Note: the PDK is modified. The flow below ran on ASAP7 with modified .lib files, in which the cells' delays, pin capacitances and power were randomly rescaled. The results are therefore not those of the original ASAP7. The other PDK files (.lef, .gds, wire RC) are unchanged.

## src/rtl/cpu_control_fsm_if.sv

```systemverilog
// Control-sequencer bus: fetch handshake, data-memory handshake, datapath controls, status.
// master = sequencer side, slave = memory/datapath side.
interface cpu_control_fsm_if;
    logic [31:0] Instr;
    logic        instr_valid;
    logic [3:0]  ALUFlags;
    logic        mem_ready;

    logic        instr_req;
    logic        mem_req;
    logic        PCWrite;
    logic        PCSrc;
    logic [1:0]  RegSrc;
    logic        RegWrite;
    logic [1:0]  ImmSrc;
    logic [1:0]  ALUSrc;
    logic [2:0]  ALUControl;
    logic        MemWrite;
    logic        MemtoReg;
    logic        BL;
    logic        ShiftEn;
    logic [3:0]  flags_q;
    logic        illegal;
    logic        mem_fault;

    modport master (
        input  Instr, instr_valid, ALUFlags, mem_ready,
        output instr_req, mem_req, PCWrite, PCSrc, RegSrc, RegWrite, ImmSrc, ALUSrc,
               ALUControl, MemWrite, MemtoReg, BL, ShiftEn, flags_q, illegal, mem_fault
    );

    modport slave (
        output Instr, instr_valid, ALUFlags, mem_ready,
        input  instr_req, mem_req, PCWrite, PCSrc, RegSrc, RegWrite, ImmSrc, ALUSrc,
               ALUControl, MemWrite, MemtoReg, BL, ShiftEn, flags_q, illegal, mem_fault
    );
endinterface

```

## src/rtl/cpu_control_fsm.sv

```systemverilog
// Multicycle ARM-subset control sequencer: fetch, decode/condition check, execute, memory, branch.
// Latency 3 cycles per instruction (+ memory wait); stalls in FETCH/MEM until valid/ready or timeout.
module cpu_control_fsm #(
    parameter int MEM_TIMEOUT = 16
) (
    input logic              clk,
    input logic              reset,
    cpu_control_fsm_if.master bus
);
    localparam int CW = (MEM_TIMEOUT > 1) ? $clog2(MEM_TIMEOUT) : 1;
    localparam logic [CW-1:0] CNT_LAST = CW'(MEM_TIMEOUT - 1);
    localparam logic [3:0] CMD_CMP = 4'b1010;

    typedef enum logic [2:0] {
        S_FETCH, S_DECODE, S_EXEC_DP, S_MEM, S_BRANCH, S_ADVANCE
    } state_t;

    state_t        state;
    logic [31:0]   ir;
    logic [3:0]    flags;
    logic [CW-1:0] cnt;

    logic [3:0] cond, cmd;
    logic [1:0] op;
    logic       imm_bit, s_bit;
    logic       cond_pass, dp_ok, mem_timeout_hit;
    logic [2:0] dp_alu;
    logic       unused_ir;

    assign cond    = ir[31:28];
    assign op      = ir[27:26];
    assign imm_bit = ir[25];
    assign cmd     = ir[24:21];
    assign s_bit   = ir[20];
    assign unused_ir = ^{ir[19:12], ir[3:0]};

    always_comb begin
        unique case (cond)
            4'b0000: cond_pass = flags[2];
            4'b0001: cond_pass = !flags[2];
            4'b0010: cond_pass = flags[1];
            4'b0011: cond_pass = !flags[1];
            4'b0100: cond_pass = flags[3];
            4'b0101: cond_pass = !flags[3];
            4'b0110: cond_pass = flags[0];
            4'b0111: cond_pass = !flags[0];
            4'b1000: cond_pass = flags[1] && !flags[2];
            4'b1001: cond_pass = !flags[1] || flags[2];
            4'b1010: cond_pass = (flags[3] == flags[0]);
            4'b1011: cond_pass = (flags[3] != flags[0]);
            4'b1100: cond_pass = !flags[2] && (flags[3] == flags[0]);
            4'b1101: cond_pass = flags[2] || (flags[3] != flags[0]);
            4'b1110: cond_pass = 1'b1;
            default: cond_pass = 1'b0;
        endcase
    end

    always_comb begin
        dp_ok  = 1'b1;
        dp_alu = 3'b000;
        case (cmd)
            4'b0100: dp_alu = 3'b000;
            4'b0010: dp_alu = 3'b001;
            4'b1010: dp_alu = 3'b001;
            4'b0000: dp_alu = 3'b010;
            4'b1100: dp_alu = 3'b011;
            4'b0001: dp_alu = 3'b100;
            4'b1101: dp_alu = 3'b101;
            default: dp_ok  = 1'b0;
        endcase
    end

    assign mem_timeout_hit = (state == S_MEM) && !bus.mem_ready && (cnt == CNT_LAST);

    always_ff @(posedge clk) begin
        if (reset) begin
            state <= S_FETCH;
            ir    <= '0;
            flags <= '0;
            cnt   <= '0;
        end else begin
            unique case (state)
                S_FETCH: begin
                    if (bus.instr_valid) begin
                        ir    <= bus.Instr;
                        state <= S_DECODE;
                    end
                end
                S_DECODE: begin
                    if (!cond_pass)                state <= S_ADVANCE;
                    else if (op == 2'b00 && dp_ok) state <= S_EXEC_DP;
                    else if (op == 2'b01)          state <= S_MEM;
                    else if (op == 2'b10)          state <= S_BRANCH;
                    else                           state <= S_ADVANCE;
                end
                S_EXEC_DP: begin
                    if (s_bit || cmd == CMD_CMP) flags <= bus.ALUFlags;
                    state <= S_FETCH;
                end
                S_MEM: begin
                    if (bus.mem_ready) begin
                        cnt   <= '0;
                        state <= S_FETCH;
                    end else if (mem_timeout_hit) begin
                        cnt   <= '0;
                        state <= S_ADVANCE;
                    end else begin
                        cnt <= cnt + 1'b1;
                    end
                end
                default: state <= S_FETCH;
            endcase
        end
    end

    // Outputs decode purely from registered state/IR; only MEM completion is qualified by mem_ready.
    always_comb begin
        bus.instr_req  = 1'b0;
        bus.mem_req    = 1'b0;
        bus.PCWrite    = 1'b0;
        bus.PCSrc      = 1'b0;
        bus.RegSrc     = 2'b00;
        bus.RegWrite   = 1'b0;
        bus.ImmSrc     = 2'b00;
        bus.ALUSrc     = 2'b00;
        bus.ALUControl = 3'b000;
        bus.MemWrite   = 1'b0;
        bus.MemtoReg   = 1'b0;
        bus.BL         = 1'b0;
        bus.ShiftEn    = 1'b0;
        bus.illegal    = 1'b0;
        bus.mem_fault  = 1'b0;
        unique case (state)
            S_FETCH:  bus.instr_req = 1'b1;
            S_DECODE: bus.illegal = cond_pass && ((op == 2'b11) || (op == 2'b00 && !dp_ok));
            S_EXEC_DP: begin
                bus.ALUSrc     = {1'b0, imm_bit};
                bus.ALUControl = dp_alu;
                bus.RegWrite   = (cmd != CMD_CMP);
                bus.PCWrite    = 1'b1;
                bus.ShiftEn    = !imm_bit && (ir[11:4] != 8'h00);
            end
            S_MEM: begin
                bus.mem_req   = 1'b1;
                bus.ALUSrc    = 2'b01;
                bus.ImmSrc    = 2'b01;
                bus.MemWrite  = !s_bit;
                bus.RegSrc    = {!s_bit, 1'b0};
                bus.PCWrite   = bus.mem_ready;
                bus.RegWrite  = bus.mem_ready && s_bit;
                bus.MemtoReg  = bus.mem_ready && s_bit;
                bus.mem_fault = mem_timeout_hit;
            end
            S_BRANCH: begin
                bus.RegSrc   = 2'b01;
                bus.ImmSrc   = 2'b10;
                bus.ALUSrc   = 2'b01;
                bus.PCSrc    = 1'b1;
                bus.PCWrite  = 1'b1;
                bus.BL       = ir[24];
                bus.RegWrite = ir[24];
            end
            default: bus.PCWrite = 1'b1;
        endcase
    end

    assign bus.flags_q = flags;
endmodule

```

## src/flat_wrapper.sv

```systemverilog
// flat-port wrapper written by rule: the top's interface ports become plain ports
module cpu_control_fsm_flat 
#(
    parameter int MEM_TIMEOUT = 16
)
  (clk, reset, bus_Instr, bus_instr_valid, bus_ALUFlags, bus_mem_ready, bus_instr_req, bus_mem_req, bus_PCWrite, bus_PCSrc, bus_RegSrc, bus_RegWrite, bus_ImmSrc, bus_ALUSrc, bus_ALUControl, bus_MemWrite, bus_MemtoReg, bus_BL, bus_ShiftEn, bus_flags_q, bus_illegal, bus_mem_fault);
  cpu_control_fsm_if bus_i ();
  input logic clk;
  input logic reset;
  input wire logic [$bits(bus_i.Instr)-1:0] bus_Instr;
  input wire logic [$bits(bus_i.instr_valid)-1:0] bus_instr_valid;
  input wire logic [$bits(bus_i.ALUFlags)-1:0] bus_ALUFlags;
  input wire logic [$bits(bus_i.mem_ready)-1:0] bus_mem_ready;
  output wire logic [$bits(bus_i.instr_req)-1:0] bus_instr_req;
  output wire logic [$bits(bus_i.mem_req)-1:0] bus_mem_req;
  output wire logic [$bits(bus_i.PCWrite)-1:0] bus_PCWrite;
  output wire logic [$bits(bus_i.PCSrc)-1:0] bus_PCSrc;
  output wire logic [$bits(bus_i.RegSrc)-1:0] bus_RegSrc;
  output wire logic [$bits(bus_i.RegWrite)-1:0] bus_RegWrite;
  output wire logic [$bits(bus_i.ImmSrc)-1:0] bus_ImmSrc;
  output wire logic [$bits(bus_i.ALUSrc)-1:0] bus_ALUSrc;
  output wire logic [$bits(bus_i.ALUControl)-1:0] bus_ALUControl;
  output wire logic [$bits(bus_i.MemWrite)-1:0] bus_MemWrite;
  output wire logic [$bits(bus_i.MemtoReg)-1:0] bus_MemtoReg;
  output wire logic [$bits(bus_i.BL)-1:0] bus_BL;
  output wire logic [$bits(bus_i.ShiftEn)-1:0] bus_ShiftEn;
  output wire logic [$bits(bus_i.flags_q)-1:0] bus_flags_q;
  output wire logic [$bits(bus_i.illegal)-1:0] bus_illegal;
  output wire logic [$bits(bus_i.mem_fault)-1:0] bus_mem_fault;
  assign bus_i.Instr = bus_Instr;
  assign bus_i.instr_valid = bus_instr_valid;
  assign bus_i.ALUFlags = bus_ALUFlags;
  assign bus_i.mem_ready = bus_mem_ready;
  assign bus_instr_req = bus_i.instr_req;
  assign bus_mem_req = bus_i.mem_req;
  assign bus_PCWrite = bus_i.PCWrite;
  assign bus_PCSrc = bus_i.PCSrc;
  assign bus_RegSrc = bus_i.RegSrc;
  assign bus_RegWrite = bus_i.RegWrite;
  assign bus_ImmSrc = bus_i.ImmSrc;
  assign bus_ALUSrc = bus_i.ALUSrc;
  assign bus_ALUControl = bus_i.ALUControl;
  assign bus_MemWrite = bus_i.MemWrite;
  assign bus_MemtoReg = bus_i.MemtoReg;
  assign bus_BL = bus_i.BL;
  assign bus_ShiftEn = bus_i.ShiftEn;
  assign bus_flags_q = bus_i.flags_q;
  assign bus_illegal = bus_i.illegal;
  assign bus_mem_fault = bus_i.mem_fault;
  cpu_control_fsm #(.MEM_TIMEOUT(MEM_TIMEOUT)) u_core (.clk(clk), .reset(reset), .bus(bus_i));
endmodule
```

## config.mk

```make
export PLATFORM = asap7
export DESIGN_NAME = cpu_control_fsm_flat
export DESIGN_NICKNAME = d
export VERILOG_FILES = /design/src/rtl/cpu_control_fsm_if.sv /design/src/rtl/cpu_control_fsm.sv /design/src/flat_wrapper.sv
export SDC_FILE = /design/constraint.sdc
export NUM_CORES = 1
export LEC_CHECK = 0
export ABC_AREA = 1
export BUFFER_PORTS_ARGS = -buffer_cell BUFx2_ASAP7_75t_R
export CAP_MARGIN = 5
export CORE_UTILIZATION = 29
export CORNER = TC
export CTS_BUF_LIST = BUFx4_ASAP7_75t_R BUFx8_ASAP7_75t_R
export DETAILED_ROUTE_END_ITERATION = 10
export GPL_ROUTABILITY_DRIVEN = 0
export SYNTH_ARGS = -nofsm -noshare
export SYNTH_HDL_FRONTEND = slang
export SYNTH_SLANG_ARGS = --single-unit
export TC_NLDM_LIB_FILES = /design/modified/asap7sc7p5t_AO_RVT_TT_nldm_211120.lib /design/modified/asap7sc7p5t_INVBUF_RVT_TT_nldm_220122.lib /design/modified/asap7sc7p5t_OA_RVT_TT_nldm_211120.lib /design/modified/asap7sc7p5t_SIMPLE_RVT_TT_nldm_211120.lib /design/modified/asap7sc7p5t_SEQ_RVT_TT_nldm_220123.lib
```

## constraint.sdc

```tcl
# times in ps, capacitances in fF
create_clock -name clk -period 400 [get_ports clk]
set_input_delay 60 -clock clk [delete_from_list [all_inputs] [get_ports clk]]
set_output_delay 60 -clock clk [all_outputs]
set_load 2 [all_outputs]
```

## asap7_excerpts/config.mk

```make
# Some lines of asap7/config.mk
# A value set with ?= is a default, which the design's own settings replace.
export DONT_USE_CELLS          = *x1p*_ASAP7* *xp*_ASAP7*
export DONT_USE_CELLS          += SDF* ICG*
export MIN_ROUTING_LAYER       ?= M2
export MIN_CLK_ROUTING_LAYER   ?= M4
export MAX_ROUTING_LAYER       ?= M7
```

## asap7_excerpts/tech.lef

```lef
# Some lines of asap7/lef/asap7_tech_1x_201209.lef
LAYER M2
  TYPE ROUTING ;
  DIRECTION HORIZONTAL ;
  WIDTH 0.018 ;
  PITCH 0.045 0.036 ;
END M2
LAYER M3
  TYPE ROUTING ;
  DIRECTION VERTICAL ;
  PITCH 0.036 ;
  WIDTH 0.018 ;
END M3
LAYER M4
  TYPE ROUTING ;
  DIRECTION HORIZONTAL ;
  PITCH 0.048 ;
  WIDTH 0.024 ;
END M4
LAYER M5
  TYPE ROUTING ;
  DIRECTION VERTICAL ;
  PITCH 0.048 ;
  WIDTH 0.024 ;
END M5
LAYER M6
  TYPE ROUTING ;
  DIRECTION HORIZONTAL ;
  PITCH 0.064 ;
  WIDTH 0.032 ;
END M6
LAYER M7
  TYPE ROUTING ;
  DIRECTION VERTICAL ;
  PITCH 0.064 ;
  WIDTH 0.032 ;
  TYPE ROUTING ;
  DIRECTION VERTICAL ;
END M7
# Some lines of asap7/lef/asap7sc7p5t_28_R_1x_220121a.lef
SITE asap7sc7p5t
  CLASS CORE ;
  SIZE 0.054 BY 0.270 ;
END asap7sc7p5t
```

## asap7_excerpts/setRC.tcl

```tcl
# Some lines of asap7/setRC.tcl
# kohm/um and fF/um, for estimates until the routed wires are extracted.
set_layer_rc -layer M2 -resistance 4.62311E-02 -capacitance 1.84542E-01
set_layer_rc -layer M3 -resistance 3.63251E-02 -capacitance 1.53955E-01
set_layer_rc -layer M4 -resistance 2.03083E-02 -capacitance 1.89434E-01
set_layer_rc -layer M5 -resistance 1.93005E-02 -capacitance 1.71593E-01
set_layer_rc -layer M6 -resistance 1.18619E-02 -capacitance 1.76146E-01
set_layer_rc -layer M7 -resistance 1.25311E-02 -capacitance 1.47030E-01
set_wire_rc -signal -resistance 3.23151E-02 -capacitance 1.73323E-01
set_wire_rc -clock -resistance 5.13971E-02 -capacitance 1.44549E-01
```

## asap7_excerpts/modified/cells.lib

```liberty
/* modified .lib: these are not the original PDK's values */
/* Excerpt of the modified library that the flow read. It holds, for a selection of cell families,
   the type with the most instances after synthesis of run 1. Some cells of the worst setup path
   after synthesis of run 1 are included. Some of that path's arcs have their delay table, with only
   the index points near the path's slews and loads. Of an arc's conditions, only those that set its
   delay on the path are kept. Further tables are examples, with their first few index points only.
   Units and nominal conditions, the same in each file, are given once. Other cells, attributes and
   tables are omitted. */
/* /design/modified/asap7sc7p5t_AO_RVT_TT_nldm_211120.lib (modified) */
library (asap7sc7p5t_AO_RVT_TT_nldm_211120) {
  delay_model : table_lookup;
  capacitive_load_unit (1,ff);
  leakage_power_unit : "1pW";
  time_unit : "1ps";
  voltage_unit : "1V";
  nom_voltage : 0.7;
  lu_table_template (delay_template_7x7_x1) {
    variable_1 : input_net_transition;
    variable_2 : total_output_net_capacitance;
  }
  cell (AO21x1_ASAP7_75t_R) {
    area : 0.08748;
    leakage_power () {
      value : 173.506;
    }
    pin (Y) {
      direction : output;
      function : "(A1 * A2) + (B)";
      timing () {
        related_pin : "A1";
        timing_sense : positive_unate;
        timing_type : combinational;
        cell_rise (delay_template_7x7_x1) {
          index_1 ("5, 10, 20");
          index_2 ("0.72, 1.44");
          values ( \
            "25.5793, 30.5999", \
            "27.279, 32.2971", \
            "30.4011, 35.4245" \
          );
        }
      }
    }
    pin (A1) {
      direction : input;
      capacitance : 0.533784;
    }
    pin (A2) {
      direction : input;
      capacitance : 0.547219;
    }
    pin (B) {
      direction : input;
      capacitance : 0.547908;
    }
  }
}
/* /design/modified/asap7sc7p5t_INVBUF_RVT_TT_nldm_220122.lib (modified) */
library (asap7sc7p5t_INVBUF_RVT_TT_nldm_211120) {
  lu_table_template (delay_template_7x7_x1) {
    variable_1 : input_net_transition;
    variable_2 : total_output_net_capacitance;
  }
  cell (BUFx2_ASAP7_75t_R) {
    area : 0.0729;
    leakage_power () {
      value : 201.91;
    }
    pin (Y) {
      direction : output;
      function : "A";
      timing () {
        related_pin : "A";
        timing_sense : positive_unate;
        timing_type : combinational;
        cell_rise (delay_template_7x7_x1) {
          index_1 ("5, 10, 20");
          index_2 ("1.44, 2.88, 5.76");
          values ( \
            "22.9664, 27.4629, 35.5656", \
            "25.3772, 29.7792, 38.0304", \
            "29.7583, 34.1901, 42.257" \
          );
        }
      }
    }
    pin (A) {
      direction : input;
      capacitance : 0.464823;
    }
  }
  cell (INVx1_ASAP7_75t_R) {
    area : 0.04374;
    leakage_power () {
      value : 108.968;
    }
    pin (Y) {
      direction : output;
      function : "!A";
    }
    pin (A) {
      direction : input;
      capacitance : 0.663323;
    }
  }
  cell (INVx2_ASAP7_75t_R) {
    area : 0.05832;
    pin (Y) {
      direction : output;
      function : "!A";
      timing () {
        related_pin : "A";
        timing_sense : negative_unate;
        timing_type : combinational;
        cell_rise (delay_template_7x7_x1) {
          index_1 ("20, 40, 80");
          index_2 ("1.44, 2.88, 5.76");
          values ( \
            "9.96363, 13.3373, 18.7024", \
            "13.382, 18.0752, 25.0301", \
            "18.0224, 24.5183, 34.2903" \
          );
        }
      }
    }
    pin (A) {
      direction : input;
      capacitance : 1.27631;
    }
  }
}
/* /design/modified/asap7sc7p5t_OA_RVT_TT_nldm_211120.lib (modified) */
library (asap7sc7p5t_OA_RVT_TT_nldm_211120) {
  lu_table_template (delay_template_7x7_x1) {
    variable_1 : input_net_transition;
    variable_2 : total_output_net_capacitance;
  }
  power_lut_template (power_template_7x7_x1) {
    variable_1 : input_transition_time;
    variable_2 : total_output_net_capacitance;
  }
  cell (OAI21x1_ASAP7_75t_R) {
    area : 0.11664;
    leakage_power () {
      value : 175.106;
    }
    pin (Y) {
      direction : output;
      function : "(!A1 * !A2) + (!B)";
      timing () {
        related_pin : "B";
        timing_sense : negative_unate;
        timing_type : combinational;
        when : "(!A1 * A2)";
        cell_fall (delay_template_7x7_x1) {
          index_1 ("10, 20");
          index_2 ("0.72, 1.44, 2.88, 5.76");
          values ( \
            "14.1342, 17.1108, 23.1866, 35.1706", \
            "17.8819, 21.6091, 27.8971, 39.6945" \
          );
        }
      }
      internal_power () {
        related_pin : "B";
        when : "(!A1 * A2)";
        rise_power (power_template_7x7_x1) {
          index_1 ("5, 10");
          index_2 ("0.72, 1.44, 2.88");
          values ( \
            "0.265212, 0.268061, 0.272638", \
            "0.257487, 0.262646, 0.264521" \
          );
        }
      }
    }
    pin (A1) {
      direction : input;
      capacitance : 1.01228;
    }
    pin (A2) {
      direction : input;
      capacitance : 0.866772;
    }
    pin (B) {
      direction : input;
      capacitance : 1.13813;
    }
  }
}
/* /design/modified/asap7sc7p5t_SIMPLE_RVT_TT_nldm_211120.lib (modified) */
library (asap7sc7p5t_SIMPLE_RVT_TT_nldm_211120) {
  lu_table_template (delay_template_7x7_x1) {
    variable_1 : input_net_transition;
    variable_2 : total_output_net_capacitance;
  }
  power_lut_template (power_template_7x7_x1) {
    variable_1 : input_transition_time;
    variable_2 : total_output_net_capacitance;
  }
  cell (AND3x1_ASAP7_75t_R) {
    area : 0.08748;
    leakage_power () {
      value : 184.391;
    }
    pin (Y) {
      direction : output;
      function : "(A * B * C)";
      timing () {
        related_pin : "A";
        timing_sense : positive_unate;
        timing_type : combinational;
        cell_rise (delay_template_7x7_x1) {
          index_1 ("5, 10, 20");
          index_2 ("0.72, 1.44");
          values ( \
            "31.7596, 37.2441", \
            "33.6386, 39.1916", \
            "37.7944, 43.1878" \
          );
        }
      }
    }
    pin (A) {
      direction : input;
      capacitance : 0.572062;
    }
    pin (B) {
      direction : input;
      capacitance : 0.536425;
    }
    pin (C) {
      direction : input;
      capacitance : 0.535721;
    }
  }
  cell (NAND2x1_ASAP7_75t_R) {
    area : 0.08748;
    leakage_power () {
      value : 196.156;
    }
    pin (Y) {
      direction : output;
      function : "(!A) + (!B)";
      internal_power () {
        related_pin : "B";
        rise_power (power_template_7x7_x1) {
          index_1 ("5, 10");
          index_2 ("0.72, 1.44, 2.88");
          values ( \
            "0.164811, 0.171367, 0.176677", \
            "0.158327, 0.163464, 0.169405" \
          );
        }
      }
    }
    pin (A) {
      direction : input;
      capacitance : 0.861459;
    }
    pin (B) {
      direction : input;
      capacitance : 0.861588;
    }
  }
  cell (NAND3x2_ASAP7_75t_R) {
    area : 0.2916;
    pin (Y) {
      direction : output;
      function : "(!A) + (!B) + (!C)";
      timing () {
        related_pin : "C";
        timing_sense : negative_unate;
        timing_type : combinational;
        cell_rise (delay_template_7x7_x1) {
          index_1 ("20, 40, 80");
          index_2 ("2.88, 5.76, 11.52");
          values ( \
            "21.9617, 27.8056, 39.0707", \
            "29.1771, 35.052, 46.373", \
            "40.0414, 47.9292, 60.8124" \
          );
        }
      }
    }
    pin (A) {
      direction : input;
      capacitance : 2.30014;
    }
    pin (B) {
      direction : input;
      capacitance : 2.2484;
    }
    pin (C) {
      direction : input;
      capacitance : 2.07466;
    }
  }
  cell (NOR2x1_ASAP7_75t_R) {
    area : 0.08748;
    leakage_power () {
      value : 184.641;
    }
    pin (Y) {
      direction : output;
      function : "(!A * !B)";
      timing () {
        related_pin : "A";
        timing_sense : negative_unate;
        timing_type : combinational;
        cell_rise (delay_template_7x7_x1) {
          index_1 ("5, 10");
          index_2 ("0.72, 1.44");
          values ( \
            "13.9592, 18.179", \
            "16.2207, 20.4739" \
          );
        }
      }
    }
    pin (A) {
      direction : input;
      capacitance : 0.730993;
    }
    pin (B) {
      direction : input;
      capacitance : 0.742541;
    }
  }
  cell (OR3x1_ASAP7_75t_R) {
    area : 0.08748;
    leakage_power () {
      value : 189.67;
    }
    pin (Y) {
      direction : output;
      function : "(A) + (B) + (C)";
      timing () {
        related_pin : "A";
        timing_sense : positive_unate;
        timing_type : combinational;
        cell_fall (delay_template_7x7_x1) {
          index_1 ("10, 20, 40, 80");
          index_2 ("0.72, 1.44");
          values ( \
            "34.5534, 39.1919", \
            "38.2561, 42.8833", \
            "45.3152, 50.0471", \
            "55.8522, 60.6966" \
          );
        }
      }
    }
    pin (A) {
      direction : input;
      capacitance : 0.419971;
    }
    pin (B) {
      direction : input;
      capacitance : 0.392674;
    }
    pin (C) {
      direction : input;
      capacitance : 0.392877;
    }
  }
  cell (TIELOx1_ASAP7_75t_R) {
    area : 0.04374;
    leakage_power () {
      value : 3.54296;
    }
    pin (L) {
      direction : output;
      function : "0";
    }
  }
  cell (XNOR2x1_ASAP7_75t_R) {
    area : 0.17496;
    leakage_power () {
      value : 385.698;
    }
    pin (Y) {
      direction : output;
      function : "(A * B) + (!A * !B)";
      timing () {
        related_pin : "A";
        timing_sense : positive_unate;
        timing_type : combinational;
        when : "B";
        cell_rise (delay_template_7x7_x1) {
          index_1 ("5, 10");
          index_2 ("0.72, 1.44, 2.88");
          values ( \
            "31.8307, 35.419, 41.1448", \
            "34.2013, 37.6318, 43.4891" \
          );
        }
      }
    }
    pin (A) {
      direction : input;
      capacitance : 1.20045;
    }
    pin (B) {
      direction : input;
      capacitance : 1.19792;
    }
  }
}
/* /design/modified/asap7sc7p5t_SEQ_RVT_TT_nldm_220123.lib (modified) */
library (asap7sc7p5t_SEQ_RVT_TT_nldm_220123) {
  lu_table_template (delay_template_7x7) {
    variable_1 : input_net_transition;
    variable_2 : total_output_net_capacitance;
  }
  power_lut_template (passive_power_template_7x1) {
    variable_1 : input_transition_time;
  }
  cell (DFFHQNx1_ASAP7_75t_R) {
    area : 0.2916;
    leakage_power () {
      value : 464.069;
    }
    pin (QN) {
      direction : output;
      function : "IQN";
      timing () {
        related_pin : "CLK";
        timing_sense : non_unate;
        timing_type : rising_edge;
        cell_rise (delay_template_7x7) {
          index_1 ("5, 10");
          index_2 ("2.88, 5.76, 11.52");
          values ( \
            "88.9454, 108.774, 143.989", \
            "91.5274, 111.353, 146.569" \
          );
        }
      }
    }
    pin (CLK) {
      direction : input;
      capacitance : 0.356052;
      internal_power () {
        when : "(!D * !QN)";
        fall_power (passive_power_template_7x1) {
          index_1 ("5, 10, 20");
          values ( \
            "0.591052, 0.587517, 0.581441" \
          );
        }
      }
    }
    pin (D) {
      direction : input;
      capacitance : 0.419117;
    }
    ff (IQN,IQNN) {
      clocked_on : "CLK";
      next_state : "!D";
    }
  }
}
```

(results with the modified .lib)
# Word-level counts from Yosys, hierarchy flattened
# Cells that the tools add are included.
dict set report totals {
  in_bits 40
  regBits 43
}
dict set report op_classes {
  muxes 28
  n_reduce_logical 33
  n_eq_ne 33
  n_addsub 1
}
# cell count
set ops {}
lappend ops {{$eq A4 B4 Y1 const B} 11}
lappend ops {{$mux W3} 7}
lappend ops {{$eq A4 B3 Y1 const B} 5}
lappend ops {{$pmux W1 S15} 1}
lappend ops {{$pmux W3 S5} 1}
lappend ops {{$eq A4 B2 Y1 const B} 3}
lappend ops {{$mux W1} 11}
lappend ops {{$logic_and A1 B1 Y1} 9}
lappend ops {{$pmux W3 S3} 1}
lappend ops {{$eq A4 B1 Y1 const B} 2}
lappend ops {{$logic_not A1 Y1} 8}
lappend ops {{$logic_not A4 Y1} 2}
lappend ops {{$mux W4} 2}
lappend ops {{$pmux W2 S2} 2}
lappend ops {{$reduce_bool A8 Y1} 1}
lappend ops {{$reduce_or A7 Y1} 1}
lappend ops {{$eq A3 B2 Y1 const B} 2}
lappend ops {{$reduce_and A2 Y1} 3}
lappend ops {{$reduce_or A2 Y1} 3}
lappend ops {{$add A4 B1 Y4 const B} 1}
lappend ops {{$eq A2 B2 Y1 const B} 2}
lappend ops {{$logic_or A1 B1 Y1} 4}
lappend ops {{$ne A4 B4 Y1 const B} 1}
lappend ops {{$pmux W1 S2} 2}
lappend ops {{10 further kinds} 10}

# Logic depth before layout (Yosys ltp)
# Gate-level depths: netlist of run 1.
dict set report logic_depth {
  ltp_word 8
  ltp_mapped 13
  ltp_nobuf 13
}

# Worst setup path after synthesis of run 1
# Ideal clock, no wire load.
dict set report synth_timing {
  kind {register to output}
  startpoint {register u_core.ir[29]}
  endpoint {output port bus_illegal}
  slack_ps 56.4
  stages_incl_launch_ff 9
  t_arrival_ps 283.6
  path_cell_list {DFFHQNx1 INVx1 OR3x1 INVx1 OAI21x1 NAND3x2 INVx2 OR3x1 INVx2}
}
dict set report synth_between {
  elab_chain_len 4
}
# item line_no
set synth_rtl {}
lappend synth_rtl {{from (decl)} cpu_control_fsm.sv:19} ;# logic [31:0] ir;
lappend synth_rtl {{from (signal assigned)} cpu_control_fsm.sv:85} ;# ir <= bus.Instr;
lappend synth_rtl {{$eq A4 B4 Y1, or another cell as far along} cpu_control_fsm.sv:38} ;# unique case (cond)
lappend synth_rtl {{$pmux W1 S15 (*)} cpu_control_fsm.sv:38}
lappend synth_rtl {{$logic_and A1 B1 Y1 (*)} cpu_control_fsm.sv:135} ;# S_DECODE: bus.illegal = cond_pass && ((op == 2'b11) || (op == 2'b00 && !dp_ok));
lappend synth_rtl {{$mux W1 (*)} cpu_control_fsm.sv:133} ;# unique case (state)
lappend synth_rtl {{to (decl)} flat_wrapper.sv:28} ;# output wire logic [$bits(bus_i.illegal)-1:0] bus_illegal;
# Mark *: on every way between the ends. The rest lies on a longest branch, timed or not.

# Worst setup path in the final report of run 1
dict set report layout_timing {
  startpoint {register u_core.ir[28]}
  endpoint {output port bus_illegal}
}
# The elaborated chain is that of the path after synthesis.

# Cells and area after synthesis of run 1, for the excerpt's cell types
# lib_cell count area_um2
set synth_cell_usage {}
lappend synth_cell_usage {INVx1 67 2.931}
lappend synth_cell_usage {NAND2x1 38 3.324}
lappend synth_cell_usage {AO21x1 36 3.149}
lappend synth_cell_usage {DFFHQNx1 31 9.040}
lappend synth_cell_usage {OAI21x1 28 3.266}
lappend synth_cell_usage {OR3x1 11 0.962}
lappend synth_cell_usage {BUFx2 8 0.583}
lappend synth_cell_usage {INVx2 8 0.467}
lappend synth_cell_usage {NOR2x1 7 0.612}
lappend synth_cell_usage {AND3x1 3 0.262}
lappend synth_cell_usage {NAND3x2 1 0.292}
lappend synth_cell_usage {XNOR2x1 1 0.175}
lappend synth_cell_usage {TIELOx1 1 0.044}
lappend synth_cell_usage {{types not in the excerpt (11)} 33 4.549}
lappend synth_cell_usage {total 273 29.656}

# Cell delays on the worst setup path before layout of run 1
# Ideal clock, no wire load.
dict set report synth_path_start {
  kind {register to output}
  launch_clk_at_ps 0.0
}
# lib_cell arc edges in_slew_ps output_load_fF arc_delay_ps t_out_ps
set synth_path_arcs {}
lappend synth_path_arcs {DFFHQNx1 {CLK -> QN} {rise -> rise} 0.0 4.16 95.2 95.2}
lappend synth_path_arcs {INVx1 {A -> Y} {rise -> fall} 71.0 3.13 29.2 124.4}
lappend synth_path_arcs {OR3x1 {A -> Y} {fall -> fall} 33.0 0.66 42.5 166.8}
lappend synth_path_arcs {INVx1 {A -> Y} {fall -> rise} 15.6 1.14 11.0 177.9}
lappend synth_path_arcs {OAI21x1 {B -> Y} {rise -> fall} 13.0 1.97 20.7 198.6}
lappend synth_path_arcs {NAND3x2 {C -> Y} {fall -> rise} 28.0 3.26 25.6 224.2}
lappend synth_path_arcs {INVx2 {A -> Y} {rise -> fall} 29.1 1.42 9.8 234.0}
lappend synth_path_arcs {OR3x1 {A -> Y} {fall -> fall} 10.4 1.28 38.3 272.3}
lappend synth_path_arcs {INVx2 {A -> Y} {fall -> rise} 20.3 2.00 11.3 283.6}
dict set report synth_path_end {
  t_arrival_ps 283.6
  required_time_ps 340.0
  slack_ps 56.4
}

(results with the modified .lib)
==> qor.txt, run 1 <==
Status = finished with violations
Failing checks = negative setup slack
Hold_sp = bus_Instr[31]
Global-route usage over all layers = 4.71%
Critical-path cell list = BUFx6f > OR3x1 > INVx1 > OAI21x1 > NAND3x2 > INVx2 > OR3x1 > INVx2 > BUFx6f
Post-Place Cells = 388
Worst VDD drop = 1.93 mV
GRT Max-Usage Layer = M2
Synth warn = 1
Critical path class = reg2out
Worst-path clk slew = 25 ps
Top cells by count, synth = INVx1 (67), NAND2x1 (38), AO21x1 (36)
Routed WL per cell = 1.28 µm
Worst path slowest cell = DFFHQNx1
Yosys reg bits = 31
Asr flop ratio synth = 0%
Unrepaired setup endpoints after global routing = true
Leak = 0.0625 µW
Final Critical Period = 438 ps
Setup WS pre-CTS = 17.4 ps
Area grow syn2layout = 29.7%
Element type at the critical path end = output port
Vias = 2,211
Crit-path max cell delay = 94 ps
CP delay by family, top = simple AND/OR/NAND/NOR gates
FP Rows = 37
Total CTS buffers = 5
Post-Syn Area per Cell = 0.109 µm²
Worst Clk Skew = 2.95 ps
Clock root cell = BUFx4
First-pass GRT wire length = 916 µm
Syn Inst Count = 273
Non-filler instance count after layout = 424
Effective utilization at floorplan = 29.6%
Hold-fix buffers, CTS = 0
WP buf/inv = 5
Slew @ Worst Pin = 159 ps
Arrival time worst endpoint = 378 ps
MaxCap Viol Count = 0
Post-DP HPWL = 436 µm
Worst r2r src = u_core.state[2]
NumNets Final = 389
Max_slew headroom = 50.5%
Peak fanout along the critical path = 4
Final period utilization = 109%
Leading area contributor after synthesis = DFFHQNx1
Reg2reg end = u_core.cnt[3]
Die footprint = 147 µm²
CTS Buffer Depth = 2
Fin. Hold Viols = 0
Main combinational cell family by area after synthesis = simple AND/OR/NAND/NOR gates
ANT cells = 0
Reg2Reg Setup Slack = 45 ps
CTS tree = done
M4 Usage GRT = 2.00%
Main synth FF type = DFFHQNx1
Syn nets = 313
Xor/xnor share of the synthesized area = 0.590%
Die height = 12.1 µm
M2 Track Usage GR = 9.62%
Largest net degree at the start of global routing = 29
Worst reg2reg path depth = 8
Port Buf Inserts = 50
Drt pass-1 iters = 4
Post-Syn Area = 29.7 µm²
Hold Crit Depth = 4
Post-synthesis compound-gate area fraction = 22.0%
Pwr/cell area = 8190 nW/µm²
Final WL = 542 µm
CP Launch Type = flop
Sequential share of the synthesized area = 30.5%
Min Hold Slack = 27.8 ps
Hold path endpoint = u_core.ir[31]
Max Slew Vio Count = 0
Top-area cell type share of the netlist area = 30.5%
CTS Sinks = 31
Crit path required time = 340 ps
Adder-Cell Fraction of Synth Area = 0%
Simple-gate portion of the synthesized area = 30.2%
DRC violations left = 0
Clk Latency, worst-skew pair = 72 ps
Grt total ovfl = 0
Top cells by area, synth = DFFHQNx1 (30%), NAND2x1 (11%), OAI21x1 (11%), AO21x1 (11%), INVx1 (9.9%)
H-tree Lvls = 2
Vias in the first global route = 2,228
DR vias/cell = 5.21
Core ar. = 100 µm²
GR Layer Usage M3 = 9.45%
Die width = 12.1 µm
Number of routed nets with antenna violations = 0
Most common cell in the netlist = INVx1
Max Freq = 2.29 GHz
Initial drt markers = 11
Layout cell share with drive strength beyond 1 = 32.6%
# IOs = 64
Distinct cells, synth = 24
Min-delay worst type = in2reg
Setup-failing EPs final = 3
Final worst slack = -37.6 ps
==> how the worst max path moves through the flow <==
stage | startpoint | depth (start not counted) | to
2_1_floorplan | u_core.ir[29] | 8 | bus_illegal
3_3_place_gp | u_core.ir[31] | 10 | bus_illegal
3_5_place_dp | u_core.ir[31] | 10 | bus_illegal
4_1_cts | u_core.bus.flags_q[0] | 12 | bus_illegal
5_1_grt | u_core.ir[29] | 11 | bus_illegal
6_report | u_core.ir[28] | 9 | bus_illegal
==> layout make-up <==
class                   instances  area [µm²]
clock inverters                 3       0.175
fillers                       528        61.9
repair buffers                 85        7.20
flip-flops and latches         31        9.05
well taps                      74        2.16
inverters                      75        3.43
clock buffers                   5       0.510
multi-input cells             150        15.9
tie cells                       1      0.0437
==> metal layers <==
metal	wire [µm]	vias to the layer above
M1	-	981
M2	214	1103
M3	256	92
M4	43	35
M5	29	0
M6	0	0
M7	0	-
==> tightest hold or removal path: stages <==
cell,delay (ps)
BUFx2,21
OAI21x1,16
AO21x1,25
INVx1,7
==> sequential cells by signal, indices dropped and copies added, names as in the netlist <==
signal              flops
u_core.bus.flags_q      4
u_core.cnt              4
u_core.ir              20
u_core.state            3
==> report_power, final <==
group	switching (µW)	total, µW	internal [µW]	leakage, µW
sequential	10.8	126	115	0.0141
combinational	67.3	135	67.7	0.0472
clock	28.1	53.9	25.8	0.00121
==> stage by stage <==
stage / utilization (%) / TNS (ps) / total power [µW] / instance area (µm²)
global route: 38.3 / -109 / 328 / 38.5
detailed placement: 34.6 / 0 / 238 / 34.7
global placement: 34.6 / 0 / 237 / 34.7
floorplan: - / 0 / 218 / 29.7
CTS: 36.9 / -59.0 / 302 / 37.0
finish: 38.3 / -50.7 / 315 / 38.5
==> placed cells by master (no fill, tap or decap), types with 4 or more instances in the layout <==
cell	n
AO21x1	36
BUFx2	44
BUFx3	36
BUFx4	5
BUFx6f	4
DFFHQNx1	30
INVx1	65
INVx2	13
NAND2x1	37
NAND3x1	15
NOR2x1	6
OAI21x1	28
OR3x1	10
==> logic make-up after synthesis <==
kind of cell,after synthesis
AO/OA/AOI/OAI,65
XOR/XNOR,1
flip-flops,31
other,1
AND/OR/NAND/NOR,84
buffers and inverters,91
==> repair_timing <==
action                                  in CTS  in global routing
setup buffers                               16                 13
endpoints found under the setup margin       8                 17
gates resized for setup                      9                 10
pin swaps                                   11                 12
Note: power is estimated with default switching activity, not from simulation.
==> run 2: changes to the inputs <==
--- a/config.mk
+++ b/config.mk
@@ -8,11 +8,12 @@
 export ABC_AREA = 1
 export BUFFER_PORTS_ARGS = -buffer_cell BUFx2_ASAP7_75t_R
 export CAP_MARGIN = 5
-export CORE_UTILIZATION = 29
+export CORE_UTILIZATION = 37
 export CORNER = TC
 export CTS_BUF_LIST = BUFx4_ASAP7_75t_R BUFx8_ASAP7_75t_R
 export DETAILED_ROUTE_END_ITERATION = 10
 export GPL_ROUTABILITY_DRIVEN = 0
+export SETUP_SLACK_MARGIN = 50.0
 export SYNTH_ARGS = -nofsm -noshare
 export SYNTH_HDL_FRONTEND = slang
 export SYNTH_SLANG_ARGS = --single-unit
==> constraint.sdc (replaced) <==
# times in ps, capacitances in fF
create_clock -name clk -period 400 [get_ports clk]
set_input_delay 60 -clock clk [delete_from_list [all_inputs] [get_ports clk]]
set_output_delay 60 -clock clk [all_outputs]
set_load 0.5 [all_outputs]
(results with the modified .lib)
==> qor.txt, run 2 (synthesized netlist as in run 1, its figures left out) <==
Status = finished with violations
Failing checks = negative setup slack
Area grow syn2layout = 30.6%
Largest net degree at the start of global routing = 41
Design Power = 327 µW
Final core occ = 50.3%
Pwr/cell area = 8430 nW/µm²
CP startpoint = u_core.ir[30]
Pint = 226 µW
Final Critical Period = 449 ps
First-pass GRT wire length = 912 µm
M3 WL = 249 µm
Min-delay worst type = in2reg
Slew @ Worst Pin = 157 ps
DR vias/cell = 5.52
H-tree Lvls = 2
Sequential power share = 38.5%
Worst path slowest cell = DFFHQNx1
Die width = 11.0 µm
Arrival time worst endpoint = 389 ps
Reg2Reg Setup Slack = 55 ps
Max reg flops = 20
Global-route usage over all layers = 5.74%
DRC violations left = 0
Effective utilization at floorplan = 38.5%
Worst Clk Skew = 3.06 ps
Total CTS buffers = 5
Setup WS pre-CTS = 15.7 ps
Clk Latency, worst-skew pair = 72 ps
Biggest register = u_core.ir
Commonest non-fill, non-tap cells in the layout = INVx1 (64), NAND2x1 (39), AO21x1 (35), BUFx3 (35), BUFx2 (31)
Core ar. = 77.0 µm²
Worst VDD drop = 2.26 mV
# IOs = 64
Hold Crit Depth = 4
Die footprint = 120 µm²
Initial drt markers = 25
Unrepaired setup endpoints after global routing = true
Clk pwr share = 22.3%
Max_slew headroom = 51.0%
Wire length on M2 = 238 µm
NumNets Final = 385
Max Freq = 2.23 GHz
Switch Pwr = 101 µW
Reg2reg end = u_core.cnt[3]
FP Rows = 32
M4 wire len = 41 µm
Port Buf Inserts = 50
Routed WL per cell = 1.37 µm
MaxCap Viol Count = 0
Leak = 0.0661 µW
Grt total ovfl = 0
CTS Buffer Depth = 2
Hold-fix buffers, CTS = 0
Layout cell share with drive strength beyond 1 = 32.1%
Post-DP HPWL = 414 µm
CTS tree = done
Clock root cell = BUFx4
Critical Path Sink = bus_illegal
Critical-path cell list = NOR2x1 > NAND3x1 > NAND3x1 > NAND3x1 > INVx2 > NAND3x2 > INVx2 > OR3x1 > INVx2 > BUFx3
WP buf/inv = 4
Element type at the critical path end = output port
CP delay by family, top = simple AND/OR/NAND/NOR gates
Setup TNS = -49.1 ps
Die height = 11.0 µm
Worst r2r src = u_core.state[1]
Final WL = 561 µm
Critical path class = reg2out
Crit path required time = 340 ps
Number of routed nets with antenna violations = 0
Drt pass-1 iters = 2
Vias = 2,264
Critical Path Stages = 10
ANT cells = 0
Setup-failing EPs final = 1
CP Launch Type = flop
Final period utilization = 112%
Sw Ratio = 30.8%
Fin. Hold Viols = 0
Crit-path max cell delay = 107 ps
Max Slew Vio Count = 0
Vias in the first global route = 2,201
Leading cell type in the layout, fill and taps excluded = INVx1
Peak fanout along the critical path = 6
Worst reg2reg path depth = 8
Worst-path clk slew = 24 ps
Power share of the combinational group = 39.2%
Final worst slack = -49.1 ps
CTS Sinks = 31
[run 2: final cells by class]
| cell class | instances | area (µm²) |
|---|---|---|
| flip-flops and latches | 31 | 9.05 |
| inverters | 75 | 3.44 |
| repair buffers | 80 | 7.36 |
| multi-input cells | 151 | 16.0 |
| fillers | 448 | 38.2 |
| clock buffers | 8 | 0.962 |
| tie cells | 1 | 0.0437 |
| well taps | 64 | 1.87 |
[run 2: per-layer routing]
| metal | share of wire, % | up-vias | global-route usage, % |
|---|---|---|---|
| M7 | 0 | - | 0 |
| M6 | 0 | 0 | 0 |
| M5 | 5.9 | 0 | 2.93 |
| M4 | 7.3 | 36 | 2.29 |
| M3 | 44 | 93 | 10.4 |
| M2 | 42 | 1160 | 12.6 |
| M1 | - | 975 | - |
[run 2: metrics by stage]
step                std cells  hold WS, ps  cell area [µm²]
floorplan                 273         81.5             29.7
global placement          377         92.8             34.2
detailed placement        377         93.9             34.2
CTS                       402         26.9             37.7
global route              410         26.2             38.7
finish                    410         28.4             38.7
[run 2: power by group through the flow]
| stage | Combinational [µW] | Sequential, µW | Clock (µW) |
|---|---|---|---|
| floorplan | 86.6 | 128 | 0 |
| global placement | 99.6 | 131 | 0 |
| detailed placement | 100 | 131 | 0 |
| CTS | 117 | 126 | 73.9 |
| global route | 136 | 127 | 76.5 |
| finish | 128 | 126 | 72.8 |
[run 2: worst min path at each step]
stage,from,endpoint,slack [ps]
after floorplan,reset,u_core.state[0],81
after global placement,u_core.ir[6],u_core.ir[6],93
after detailed placement,u_core.ir[10],u_core.ir[10],94
after CTS,bus_Instr[31],u_core.ir[31],27
after global routing,bus_Instr[31],u_core.ir[31],26
final,bus_Instr[31],u_core.ir[31],28
[run 2: tightest hold or removal path, cell delays in order]
cell and delay, ps:
BUFx2 21, OAI21x1 16, AO21x1 25, INVx1 7
[run 2: what timing repair did]
item / 4_1_cts / 5_1_grt
hold endpoints to repair: 0 / 0
resized for setup: 35 / 8
pin swaps: 9 / 14
gates cloned: 0 / 1
setup buffers: 17 / 7
endpoints found under the setup margin: 15 / 41
==> run 3: changes to the inputs <==
--- a/config.mk
+++ b/config.mk
@@ -18,3 +18,4 @@
 export SYNTH_HDL_FRONTEND = slang
 export SYNTH_SLANG_ARGS = --single-unit
 export TC_NLDM_LIB_FILES = /design/modified/asap7sc7p5t_AO_RVT_TT_nldm_211120.lib /design/modified/asap7sc7p5t_INVBUF_RVT_TT_nldm_220122.lib /design/modified/asap7sc7p5t_OA_RVT_TT_nldm_211120.lib /design/modified/asap7sc7p5t_SIMPLE_RVT_TT_nldm_211120.lib /design/modified/asap7sc7p5t_SEQ_RVT_TT_nldm_220123.lib
+export TNS_END_PERCENT = 5
(results with the modified .lib)
==> qor.txt, run 3 (synthesized netlist as in run 1, its figures left out) <==
Status = finished with violations
Clock root cell = BUFx4
Die width = 11.0 µm
Number of routed nets with antenna violations = 0
DR vias/cell = 5.47
Clk Latency, worst-skew pair = 72 ps
Worst-path clk slew = 24 ps
Max Freq = 2.23 GHz
Core ar. = 77.0 µm²
Drt pass-1 iters = 2
Die height = 11.0 µm
CTS Sinks = 31
Min Hold Slack = 28.6 ps
Slew @ Worst Pin = 180 ps
Non-filler instance count after layout = 394
CP Launch Type = flop
CTS Buffer Depth = 2
Worst Clk Skew = 3.30 ps
Global-route usage over all layers = 5.54%
Design Power = 310 µW
Post-DP HPWL = 414 µm
Pwr/cell area = 8570 nW/µm²
First-pass GRT wire length = 877 µm
Arrival time worst endpoint = 388 ps
Max_slew headroom = 43.6%
NumNets Final = 369
Critical path class = reg2out
Min-delay worst type = in2reg
Total CTS buffers = 5
Max Slew Vio Count = 0
Biggest register = u_core.ir
Area grow syn2layout = 21.9%
Fin. Hold Viols = 0
Peak fanout along the critical path = 6
H-tree Lvls = 2
Hold Crit Depth = 4
Element type at the critical path end = output port
Leading cell type in the layout, fill and taps excluded = INVx1
Layout cell share with drive strength beyond 1 = 27.6%
FP Rows = 32
Routed WL per cell = 1.30 µm
Final Critical Period = 448 ps
Setup TNS = -60.3 ps
Worst VDD drop = 2.24 mV
Failing checks = negative setup slack
Largest net degree at the start of global routing = 41
Hold-fix buffers, CTS = 0
Crit path required time = 340 ps
Initial drt markers = 10
Post-Place Cells = 377
Unrepaired setup endpoints after global routing = true
CTS tree = done
DRC violations left = 0
MaxCap Viol Count = 0
Final worst slack = -47.9 ps
Die footprint = 120 µm²
Setup WS pre-CTS = 15.7 ps
Vias = 2,155
# IOs = 64
Leak = 0.0567 µW
Effective utilization at floorplan = 38.5%
Final period utilization = 112%
Max reg flops = 20
Final WL = 513 µm
Vias in the first global route = 2,120
Worst reg2reg path depth = 7
Port Buf Inserts = 50
Filler cells = 449
Commonest non-fill, non-tap cells in the layout = INVx1 (65), BUFx2 (43), NAND2x1 (38), AO21x1 (36), DFFHQNx1 (30)
ANT cells = 0
Grt total ovfl = 0
Setup-failing EPs final = 3
-- run 3: what timing repair did --
| item | CTS | global route |
|---|---|---|
| resized for setup | 7 | 5 |
| gates cloned | 0 | 0 |
| endpoints found under the setup margin | 15 | 38 |
| pin swaps | 2 | 30 |
| setup buffers | 6 | 3 |
-- run 3: layer usage --
layer / routed length (µm) / vias to the layer above / track usage (%)
M1: - / 942 / -
M2: 222 / 1097 / 12.4
M3: 224 / 80 / 9.79
M4: 35 / 36 / 2.29
M5: 31 / 0 / 2.80
M6: 0 / 0 / 0
M7: 0 / - / 0
-- run 3: critical path: stages, from the launching register on --
cell,delay [ps]
DFFHQNx1,106
NOR2x1,37
NAND3x1,30
NAND3x1,15
NAND3x1,17
INVx2,11
NAND3x2,18
INVx2,9
OR3x1,42
INVx2,8
BUFx3,20
-- run 3: layout make-up --
cell class | instances | area (µm²) | area share (%)
clock buffers | 8 | 0.962 | 2.66
flip-flops and latches | 31 | 9.05 | 25.1
inverters | 75 | 3.43 | 9.48
tie cells | 1 | 0.0437 | 0.121
well taps | 64 | 1.87 | 5.16
multi-input cells | 150 | 15.7 | 43.4
repair buffers | 65 | 5.12 | 14.2
-- run 3: where the power goes --
part | switching, µW | internal, µW | total [µW]
Sequential | 10.7 | 115 | 126
Combinational | 60.2 | 51.0 | 111
Clock | 25.5 | 47.1 | 72.7
-- run 3: worst paths after layout --
check,from,end,slack (ps)
max reg2reg,u_core.state[2],u_core.ir[23],48
min reg2reg,u_core.ir[6],u_core.ir[6],94
max,u_core.ir[30],bus_illegal,-48
min,bus_Instr[31],u_core.ir[31],29
-- run 3: stage by stage --
step	area [µm²]	utilization [%]
finish	36.1	47.0
global route	36.1	47.0
detailed placement	34.2	44.4
global placement	34.2	44.4
floorplan	29.7	-
CTS	35.8	46.5
